**src/rtl/load_store_unit.sv**
```systemverilog
// rtl/load_store_unit.sv - RV64I load/store unit in front of a 64-bit doubleword data memory
// Optional LSU_PERF_CNT_EN adds load/store/error response counters.
module load_store_unit #(
  parameter int MEM_BYTES = 4096
`ifdef LSU_PERF_CNT_EN
  , parameter int CNT_W = 32
`endif
) (
  input  logic        clk,
  input  logic        rst,
  input  logic        req_valid,
  output logic        req_ready,
  input  logic        req_we,
  input  logic [2:0]  req_funct3,
  input  logic [63:0] req_addr,
  input  logic [63:0] req_wdata,
  output logic        resp_valid,
  input  logic        resp_ready,
  output logic [63:0] resp_rdata,
  output logic        resp_err,
  output logic        dmem_memread,
  output logic        dmem_memwrite,
  output logic [63:0] dmem_addr,
  output logic [63:0] dmem_wd,
  input  logic [63:0] dmem_rd
`ifdef LSU_PERF_CNT_EN
  , output logic [CNT_W-1:0] perf_loads
  , output logic [CNT_W-1:0] perf_stores
  , output logic [CNT_W-1:0] perf_errs
`endif
);

  localparam logic [1:0] IDLE = 2'd0;
  localparam logic [1:0] RD   = 2'd1;
  localparam logic [1:0] WR   = 2'd2;
  localparam logic [1:0] RESP = 2'd3;

  logic [1:0]  state_q, state_d;
  logic        we_q, we_d;
  logic [2:0]  funct3_q, funct3_d;
  logic [63:0] addr_q, addr_d;
  logic [63:0] wdata_q, wdata_d;
  logic [63:0] rdata_q, rdata_d;
  logic        err_q, err_d;

  logic [3:0]  req_size;
  logic [64:0] req_end;
  logic        req_misaligned, req_range, req_illegal, req_bad;
  logic [2:0]  off;
  logic [63:0] shifted, load_ext, bit_mask, merged;
  logic [7:0]  byte_mask;

  // Request checks; the 65-bit end address keeps huge addresses from wrapping into range.
  always_comb begin
    req_size = 4'd1 << req_funct3[1:0];
    req_end  = {1'b0, req_addr} + {61'd0, req_size};
    case (req_funct3[1:0])
      2'b00:   req_misaligned = 1'b0;
      2'b01:   req_misaligned = req_addr[0];
      2'b10:   req_misaligned = |req_addr[1:0];
      default: req_misaligned = |req_addr[2:0];
    endcase
    req_range   = req_end > 65'(MEM_BYTES);
    req_illegal = (req_funct3 == 3'b111) || (req_we && req_funct3[2]);
    req_bad     = req_misaligned || req_range || req_illegal;
  end

  always_comb begin
    off     = addr_q[2:0];
    shifted = dmem_rd >> {off, 3'b000};
    case (funct3_q)
      3'b000:  load_ext = {{56{shifted[7]}},  shifted[7:0]};
      3'b001:  load_ext = {{48{shifted[15]}}, shifted[15:0]};
      3'b010:  load_ext = {{32{shifted[31]}}, shifted[31:0]};
      3'b100:  load_ext = {56'd0, shifted[7:0]};
      3'b101:  load_ext = {48'd0, shifted[15:0]};
      3'b110:  load_ext = {32'd0, shifted[31:0]};
      default: load_ext = shifted;
    endcase
    case (funct3_q[1:0])
      2'b00:   byte_mask = 8'h01 << off;
      2'b01:   byte_mask = 8'h03 << off;
      2'b10:   byte_mask = 8'h0F << off;
      default: byte_mask = 8'hFF;
    endcase
    bit_mask = 64'd0;
    for (int i = 0; i < 8; i++) bit_mask[8*i +: 8] = {8{byte_mask[i]}};
    // Shifting wdata up to the byte offset lines its low size bytes with the mask.
    merged = (dmem_rd & ~bit_mask) | ((wdata_q << {off, 3'b000}) & bit_mask);
  end

  always_comb begin
    state_d  = state_q;
    we_d     = we_q;
    funct3_d = funct3_q;
    addr_d   = addr_q;
    wdata_d  = wdata_q;
    rdata_d  = rdata_q;
    err_d    = err_q;
    case (state_q)
      IDLE: if (req_valid) begin
        we_d     = req_we;
        funct3_d = req_funct3;
        addr_d   = req_addr;
        wdata_d  = req_wdata;
        rdata_d  = 64'd0;
        err_d    = req_bad;
        if (req_bad)                                state_d = RESP;
        else if (req_we && req_funct3[1:0] == 2'b11) state_d = WR;
        else                                        state_d = RD;
      end
      RD: begin
        if (we_q) begin
          wdata_d = merged;
          state_d = WR;
        end else begin
          rdata_d = load_ext;
          state_d = RESP;
        end
      end
      WR:      state_d = RESP;
      default: if (resp_ready) state_d = IDLE;
    endcase
  end

  always_ff @(posedge clk) begin
    if (rst) begin
      state_q  <= IDLE;
      we_q     <= 1'b0;
      funct3_q <= 3'd0;
      addr_q   <= 64'd0;
      wdata_q  <= 64'd0;
      rdata_q  <= 64'd0;
      err_q    <= 1'b0;
    end else begin
      state_q  <= state_d;
      we_q     <= we_d;
      funct3_q <= funct3_d;
      addr_q   <= addr_d;
      wdata_q  <= wdata_d;
      rdata_q  <= rdata_d;
      err_q    <= err_d;
    end
  end

  assign req_ready     = (state_q == IDLE);
  assign resp_valid    = (state_q == RESP);
  assign resp_rdata    = rdata_q;
  assign resp_err      = err_q;
  assign dmem_memread  = (state_q == RD);
  assign dmem_memwrite = (state_q == WR);
  assign dmem_addr     = (dmem_memread || dmem_memwrite) ? {addr_q[63:3], 3'b000} : 64'd0;
  assign dmem_wd       = dmem_memwrite ? wdata_q : 64'd0;

`ifdef LSU_PERF_CNT_EN
  logic [CNT_W-1:0] loads_q, stores_q, errs_q;

  always_ff @(posedge clk) begin
    if (rst) begin
      loads_q  <= '0;
      stores_q <= '0;
      errs_q   <= '0;
    end else if (resp_valid && resp_ready) begin
      if (err_q)     errs_q   <= errs_q + 1'b1;
      else if (we_q) stores_q <= stores_q + 1'b1;
      else           loads_q  <= loads_q + 1'b1;
    end
  end

  assign perf_loads  = loads_q;
  assign perf_stores = stores_q;
  assign perf_errs   = errs_q;
`endif

endmodule

```
**config.mk**
```make
export PLATFORM = ihp-sg13g2
export DESIGN_NAME = load_store_unit
export DESIGN_NICKNAME = d
export VERILOG_FILES = /design/src/rtl/load_store_unit.sv
export SDC_FILE = /design/constraint.sdc
export NUM_CORES = 1
export LEC_CHECK = 0
export BUFFER_PORTS_ARGS = -buffer_cell sg13g2_buf_2
export CAP_MARGIN = 20
export CORE_UTILIZATION = 35
export CTS_BUF_LIST = sg13g2_buf_8
export CTS_CLUSTER_DIAMETER = 100
export CTS_CLUSTER_SIZE = 7
export DETAILED_ROUTE_END_ITERATION = 7
export SYNTH_ARGS = -nofsm -noshare
export SYNTH_HDL_FRONTEND = slang
export SYNTH_SLANG_ARGS = --single-unit
```
**constraint.sdc**
```tcl
create_clock -name clk -period 1.9 [get_ports clk]
set_input_delay 0 -clock clk [delete_from_list [all_inputs] [get_ports clk]]
set_output_delay 0 -clock clk [all_outputs]
set_load 0.005 [all_outputs]
```
# Word-level counts from Yosys, hierarchy flattened
# Index checks and enable logic that the tools add are counted.
[word_totals] register_bits=199 inputBits=200 wordCells=71
[op_classes] n_addsub=1 n_lt_le_gt_ge=1 n_eq_ne=17 shift=6 mux=17 bitwise_logic=4 n_reduce_logical=18
[op_table] op="64-bit 2-to-1 mux" count=6
[op_table] op="64-bit one-hot mux with 6 select lines" count=1
[op_table] op="64-bit one-hot mux with 2 select lines" count=2
[op_table] op="64-bit bitwise AND" count=2
[op_table] op="64-bit by 4-bit adder with 65-bit output" count=1
[op_table] op="65-bit by 13-bit greater-than comparator with 1-bit output, second input constant" count=1
[op_table] op="64-bit inverter" count=1
[op_table] op="64-bit bitwise OR" count=1
[op_table] op="64-bit by 6-bit left shift with 64-bit output" count=1
[op_table] op="64-bit by 6-bit >> shifter with 64-bit output" count=1
[op_table] op="8-bit one-hot mux with 3 select lines" count=1
[op_table] op="3-bit == test, second input constant" count=4
[op_table] op="2-bit == test, second input constant" count=5
[op_table] op="2-bit 2-to-1 mux" count=4
[op_table] op="1-bit by 3-bit left shift with 8-bit output, first input constant" count=1
[op_table] op="2-bit by 3-bit left shift with 8-bit output, first input constant" count=1
[op_table] op="4-bit by 3-bit left shift with 8-bit output, first input constant" count=1
[op_table] op="2-bit by 1-bit == test with 1-bit output, second input constant" count=3
[op_table] op="2-bit zero test" count=3
[op_table] op="2-bit one-hot mux with 3 select lines" count=1
[op_table] op="3-bit AND reduction" count=2
[op_table] op="1-bit logical OR" count=4
[op_table] op="2-bit != test, second input constant" count=2
[op_table] op="2-bit AND reduction" count=2
[op_table] op="12 further kinds" count=13

# Longest topological paths before layout
# Gate-level depths: netlist of the first run.
[logic_depth] ltp_word=8 depth_mapped=13 depth_no_buf=8

# Worst setup path before layout of the first run
# Ideal clock, no wire load.
[synth_timing] path_type="reg-to-reg" from="reg addr_q[0]" to="reg rdata_q[3], in the netlist resp_rdata[3]" setup_time_ns=0.124 arrival_time_ns=1.539 t_required_ns=1.776 slack_ns=0.237 path_stages_with_launch=10 path_buffers=5 path_cell_list="dfrbpq_1 buf_4 buf_2 buf_2 buf_2 buf_2 mux4_1 mux2_1 a22oi_1 nor2_1"
[synth_via] elab_chain_cells=4
[synth_rtl] element="from (decl)" line="41" text="logic [63:0] addr_q, addr_d;"
[synth_rtl] element="from (signal assigned)" line="139" text="addr_q <= addr_d;"
[synth_rtl] element="64-bit by 6-bit >> shifter with 64-bit output" line="70" text="shifted = dmem_rd >> {off, 3'b000};"
[synth_rtl] element="64-bit one-hot mux with 6 select lines" line="71" text="case (funct3_q)"
[synth_rtl] element="64-bit 2-to-1 mux" line="113" text="if (we_q) begin"
[synth_rtl] element="64-bit one-hot mux with 2 select lines" line="100" text="case (state_q)"
[synth_rtl] element="to (signal assigned)" line="141" text="rdata_q <= rdata_d;"
[synth_rtl] element="to (decl)" line="43" text="logic [63:0] rdata_q, rdata_d;"
# No other way between the ends. The select of a mux whose other input is x is not followed.
# A chain may end at the register's enable or synchronous reset.

# Worst setup path after layout of the first run
[layout_timing] from="in req_addr[48]" to="reg state_q[1]"
[layout_via] elab_chain_cells=7
[layout_rtl] element="from (decl)" line="15" text="input logic [63:0] req_addr,"
[layout_rtl] element="64-bit by 4-bit adder with 65-bit output" line="56" text="req_end = {1'b0, req_addr} + {61'd0, req_size};"
[layout_rtl] element="65-bit by 13-bit greater-than comparator with 1-bit output" line="63" text="req_range = req_end > 65'(MEM_BYTES);"
[layout_rtl] element="1-bit logical OR (2 in a row)" line="65" text="req_bad = req_misaligned || req_range || req_illegal;"
[layout_rtl] element="2-bit 2-to-1 mux" line="108" text="if (req_bad) state_d = RESP;"
[layout_rtl] element="2-bit 2-to-1 mux" line="101" text="IDLE: if (req_valid) begin"
[layout_rtl] element="2-bit one-hot mux with 3 select lines" line="100"
[layout_rtl] element="to (signal assigned)" line="136" text="state_q <= state_d;"
[layout_rtl] element="to (decl)" line="38" text="logic [1:0] state_q, state_d;"
# No other way between the ends. The select of a mux whose other input is x is not followed.

==> results of run 1 <==
[through the flow]
step	hold WS (ns)	setup WS [ns]	cell area (um^2)	util [%]	std cells
2_1_floorplan	0.0805	0.237	30200	-	2292
3_3_place_gp	0.166	0.0536	33500	41.3	2663
3_5_place_dp	0.171	-0.0298	33500	41.3	2663
4_1_cts	0.00591	0.00722	37000	45.7	2864
5_1_grt	0.0358	-0.0487	37100	45.7	2866
6_report	0.0679	-0.0418	37100	45.7	2866
[final timing paths]
check        slack, ns              to  cells after the start
max              -0.04      state_q[1]                     12
min               0.07  resp_rdata[62]                      4
max reg2reg       0.06     wdata_q[30]                     10
min reg2reg       0.29  resp_rdata[34]                      2
[Yosys cell counts, types with 10 or more instances]
master / instances / area share, %
nand2_1: 287 / 7.3
mux2_1: 100 / 6.3
a21o_1: 10 / 0.44
buf_2: 43 / 1.4
inv_1: 19 / 0.36
mux4_1: 53 / 7.0
nor3_1: 74 / 2.3
nand4_1: 28 / 1.1
a221oi_1: 24 / 1.2
and2_1: 209 / 6.6
nor4_1: 10 / 0.38
a22oi_1: 76 / 2.9
a21oi_1: 218 / 6.9
dfrbpq_1: 199 / 34
buf_1: 255 / 6.4
nand3_1: 43 / 1.4
o21ai_1: 136 / 4.3
nor2b_1: 13 / 0.41
nor2_1: 215 / 5.4
or2_1: 18 / 0.57
[metal layers]
| layer | share of wire, % | vias to the layer above |
|---|---|---|
| Metal5 | 0.13 | - |
| Metal4 | 7.1 | 25 |
| Metal1 | - | 8683 |
| Metal2 | 49 | 8361 |
| Metal3 | 43 | 920 |
[flip-flops by register name, summed over array words and instances (netlist names)]
register and flops:
state_q 2, addr_q 64, funct3_q 3, resp_err 1, wdata_q 64, resp_rdata 64, we_q 1
[worst max-delay path, delay by kind of cell]
kind            cells  cell delay (ns)
compound gates      1             0.10
buf+inv             5             1.08
mux                 1             0.15
simple gates        5             0.83
[timing repair]
action / 4_1_cts / 5_1_grt
hold buffers: 143 / 0
pin swaps: 1 / 7
setup buffers: 2 / 2
endpoints found under the setup margin: 6 / 53
gates resized for setup: 0 / 23
endpoints found under the hold margin: 133 / 0
[power breakdown]
part | total (mW) | internal (mW) | switching [mW]
logic | 2.71 | 1.24 | 1.47
registers | 6.32 | 6.08 | 0.242
clock network | 3.15 | 1.90 | 1.25
total | 12.2 | 9.22 | 2.96
[logic make-up (layout without fill, tap and decap cells)]
kind of cell,count (synthesis),after routing
simple gates,935,935
compound gates,464,464
buf+inv,330,904
mux,153,153
other cells,2,202
flops,199,199
xor+xnor,9,9
[final cells by class]
class	count	area, um^2
Fill cell	4977	44000
Timing Repair Buffer	829	8260
Clock buffer	49	1160
Tie cell	202	1470
Inverter	19	103
Multi-Input combinational cell	1561	16300
Sequential cell	199	9750
Clock inverter	7	38.1
[cells in the final DEF (no fill, tap or decap), drive strengths merged]
cell type      n
a21o          10
a21oi        218
a221oi        24
a22oi         76
and2         209
and3           6
and4           8
buf          735
dfrbpq       199
dlygate4sd3  143
inv           26
mux2         100
mux4          53
nand2        287
nand2b         8
nand3         43
nand3b         2
nand4         28
nor2         215
nor2b         13
nor3          74
nor4          15
o21ai        136
or2           18
or3            6
or4            3
tiehi        199
tielo          3
xnor2          5
xor2           4
==> metrics.txt, run 1 <==
result of the run=complete, but fails checks; failing checks=fanout limit, setup timing; xor/xnor share of the synthesized area=less than 1%; global router's overall resource usage=about 12%; crit end category=register; Metal4 Use GR=less than 1%; Worst EP arrival=2.18 ns; total power draw=roughly 12 mW; I/O pin count=~400; Metal2 demand-to-capacity share in global routing=between 20 and 30%; Sink Count=199; number of storage elements in the synthesis netlist=about 200; most heavily used metal layer in global routing=Metal2; slew of the pin with the lowest slew margin=slightly below 0.5 ns; ANT nets after route=0; fraction of final layout cells with drive strength greater than 1=17.5%; sort of element at the start of the critical path=input port; Slowest-stage cell, CP=dlygate4sd3_1; mux cell area share after synthesis=between 10% and 20%; wire length of the first global-routing pass=approximately 140 mm; Site Rows=between 70 and 80; routing usage on Metal3=18.7%; clock edge transition at the registers on the reported setup and hold paths=approximately 0.030 ns; prevailing post-synth register cell=dfrbpq_1; total length of routed Metal3 wires=42.2 mm; Compound-Gate Fraction of Synth Area=15.7%; Metal4 wirelength from detailed routing=~6.9 mm; ratio of routed vias to standard cells=about 6.3; critical path's most frequent cell=dlygate4sd3_1; delay of the slowest cell on the worst path=0.40 ns; number of vias in the routed layout=roughly 18000; Worst VDD drop=about 15 mV; Synth cell types=34; root cell of the clock tree=buf_8; # diodes=0; Avg Inst Size Synth=13.7 um^2; DR DRC count=0; Power per Cell Area=between 300 and 400 nW/um^2; first-iteration detailed-routing DRC count=between 1000 and 1500; maximum fanout along the worst path=8; Leak Pwr=between 2000 and 3000 nW; Routed WL=97.1 mm; vertical extent of the die=roughly 320 um; Min Clock Period, post-route=1.94 ns; maximum capacitance violations=0; # setup viols final=1; simple logic cell fraction of the synthesized area=27.2%; total routed wire length on the Metal2 layer=about 48 mm; first element of the critical path=req_addr[48]; number of global-route vias before repair=about 18000; half-perimeter wire length after detailed placement=around 79 mm; TritonRoute pass-1 iters=5; placeable core region=81100 um^2; area grow syn2layout=29.2%; path category of the worst min-delay check=in -> reg; Port Buffer Count=between 300 and 400; Slew Limit Headroom=between 80% and 90%; Layout Skew=0.0120 ns; reg-to-reg startpoint=addr_q[0]; H-Tree Level Count=5; max-fanout violation count=1; combinational family with the most area after synthesis=simple AND/OR/NAND/NOR gates; number of standard cells after synthesis=roughly 2100; endpoints failing hold=0; Final Wtd Congestion=around 0.59; insertion delay to the later sink of the worst-skew pair=~0.35 ns; post-layout net count=roughly 3100; hold wc startpoint=dmem_rd[62]; Worst Setup Slack, final=-0.0418 ns; Synth warnings=1; Crit Path Category=in -> reg; pin count of the biggest net entering global routing=17; number of CTS-inserted buffers=49; part of the Yosys area used for sequential elements=about a third; Routed wire per std cell=33.9 um; floorplan die area=between 100000 and 150000 um^2; sum of negative setup slack=-0.0418 ns; data required time at the worst endpoint=roughly 2.1 ns; setup repair after global routing missed its margin=true; initial core utilization=between 30 and 40%; clock tree from TritonCTS=done; maximum clock rate=slightly above 500 MHz; worst path cell trace=dlygate4sd3_1 -> buf_2 -> inv_1 -> nor3_1 -> nand3_1 -> buf_1 -> or2_1 -> mux2_1 -> nand4_1 -> nor4_2 -> a221oi_1 -> dlygate4sd3_1; number of tapcells=0; share of the clock period used by the worst path=102%; cell area after synthesis=28700 um^2; die width=321 um; fin. max-slew vios=0; number of buffers on the longest clock path=3; initial antenna violation count=0; Overflow after GRT=0
Note: power is estimated with default switching activity, not from simulation.
==> inputs of run 2 (changes only) <==
- CORE_MARGIN: unset -> 20
- clock period: 1.9 -> 2.45 ns (I/O delays scaled with it)
==> run 2 against run 1 <==
The flow finishes with violations (fanout limit). Clock power shrank 22%. Flip-flop and latch count is the same. Clock-buffer cell count is the same. Routed wire length rose by 1.5%. Sequential power fell by 22%. Sequential share of layout area is 0.38 points higher. Clock skew is 0.00085 ns higher. Utilization shrank 0.65 points. Global-route usage down 0.21 points. Critical path type unchanged. Critical endpoint unchanged.
==> metrics.txt, run 2 (same netlist as run 1, synthesis figures left out) <==
result of the run=complete, but fails checks; maximum capacitance violations=0 (unchanged); Port Buffer Count=393 (unchanged); worst-case register-to-register setup slack=0.26 ns (+0.20 ns); die width=326 um (+1.6%); Site Rows=75 (unchanged); setup slack after placement=0.394 ns (+0.424 ns); # diodes=0 (unchanged); critical path's most frequent cell=a221oi_1; ANT nets after route=0 (unchanged); pin count of the biggest net entering global routing=17 (unchanged); Worst VDD drop=9.68 mV (-37%); slew of the pin with the lowest slew margin=0.525 ns (+0.0420 ns); delay of the slowest cell on the worst path=0.40 ns (about the same); global router's overall resource usage=11.8% (-0.21 points); Overflow after GRT=0 (unchanged); Layout Skew=0.0129 ns (+0.000855 ns); ratio of routed vias to standard cells=6.38 (+1.6%); Slowest-stage cell, CP=dlygate4sd3_1; reg-to-reg startpoint=addr_q[0]; first element of the critical path=req_addr[0]; Leak Pwr=2970 nW (+0.56%); vertical extent of the die=326 um (+1.6%); I/O pin count=397 (unchanged); wire length of the first global-routing pass=141 mm (+0.84%); half-perimeter wire length after detailed placement=79.8 mm (+1.5%); clock edge transition at the registers on the reported setup and hold paths=0.03 ns (about the same); sort of element at the start of the critical path=input port; fraction of final layout cells with drive strength greater than 1=16.2% (-1.3 points); Routed WL=98.5 mm (+1.5%); path category of the worst min-delay check=in -> reg; commonest cells after routing, fill and taps aside=buf_2 (402), nand2_1 (287), buf_1 (238); crit end category=register; DR DRC count=0 (unchanged); Sink Count=199 (unchanged); placeable core region=81100 um^2 (unchanged); sum of negative setup slack=0 ns (+0.0418 ns); Crit Path Category=in -> reg; area grow syn2layout=27.3%; endpoints failing hold=0 (unchanged); max-fanout violation count=1 (unchanged); number of CTS-inserted buffers=49 (unchanged); hold wc startpoint=dmem_rd[60]; root cell of the clock tree=buf_8; initial core utilization=35.4% (unchanged); failing checks=fanout limit; number of buffers on the longest clock path=3 (unchanged); Min Clock Period, post-route=between 2 and 2.5 ns; number of vias in the routed layout=18000 (+0.061%); number of global-route vias before repair=17200 (-1.7%); most common cell after layout, fill and taps aside=buf_2; # setup viols final=0 (-1); Routed wire per std cell=34.9 um (+3.0%); first-iteration detailed-routing DRC count=1495 (+2.0%); maximum clock rate=approximately 420 MHz; number of tapcells=0 (unchanged); post-layout net count=3018 (-1.4%); data required time at the worst endpoint=2.68 ns (+0.55 ns); fin. max-slew vios=0 (unchanged); initial antenna violation count=0 (unchanged); minimum hold slack=0.0621 ns (-0.00572 ns); share of the clock period used by the worst path=a little over nine tenths; maximum fanout along the worst path=7 (-1); clock tree from TritonCTS=done; total power draw=9.40 mW (-23%); floorplan die area=107000 um^2 (+3.1%); Worst EP arrival=2.63 ns (+0.45 ns); Power per Cell Area=257 nW/um^2 (-22%); Worst Setup Slack, final=0.0455 ns (+0.0873 ns); TritonRoute pass-1 iters=5 (unchanged); Slew Limit Headroom=79.0% (-1.7 points); insertion delay to the later sink of the worst-skew pair=0.35 ns (about the same); Final Wtd Congestion=0.613 (+3.6%); H-Tree Level Count=5 (unchanged); worst path cell trace=dlygate4sd3_1 -> buf_2 -> o21ai_1 -> a221oi_1 -> buf_1 -> buf_1 -> and4_1 -> nand3_1 -> a221oi_1 -> nand4_1 -> nor4_2 -> a221oi_1 -> dlygate4sd3_1; Util after Layout=45.1% (-0.65 points)
==> run 2: worst paths after layout <==
check,end,depth (start not counted)
setup reg to reg,wdata_q[4],12
setup / recovery,state_q[1],13
hold / removal,resp_rdata[60],4
hold reg to reg,resp_rdata[37],2
==> run 2: cell type report <==
| cell class | count | area, um^2 |
|---|---|---|
| fill | 5040 | 44500 |
| clock buffer | 49 | 1160 |
| timing repair buffer | 786 | 7760 |
| tie | 202 | 1470 |
| multi-input combinational | 1561 | 16300 |
| inverter | 19 | 103 |
| clock inverter | 7 | 38.1 |
| sequential | 199 | 9750 |
==> run 2: stage by stage <==
step / cell area (um^2) / instances
6_report: 36600 / 2823
5_1_grt: 36600 / 2823
4_1_cts: 36500 / 2811
3_5_place_dp: 32900 / 2610
3_3_place_gp: 32900 / 2610
2_1_floorplan: 30200 / 2292
==> run 2: layer usage <==
metal,track usage (%),up-vias,routed length [um]
Metal5,0,-,329
Metal3,18.5,994,42900
Metal1,-,8596,-
Metal4,0.674,41,7440
Metal2,29.3,8369,47900
==> run 2: critical path, delay by kind of cell <==
kind	cells	cell delay [ns]
buf+inv	5	1.13
compound gates	4	0.73
simple gates	4	0.78
==> run 2: where the power goes <==
group / switching [mW] / total [mW] / internal, mW
sequential: 0.193 / 4.90 / 4.71
combinational: 1.13 / 2.03 / 0.901
clock: 0.981 / 2.46 / 1.48
==> run 2: timing repair <==
action / 4_1_cts / 5_1_grt
hold buffers: 145 / 0
endpoints found under the setup margin: 0 / 1
hold endpoints to repair: 134 / 0
setup buffers: 0 / 12
resized for setup: 0 / 1
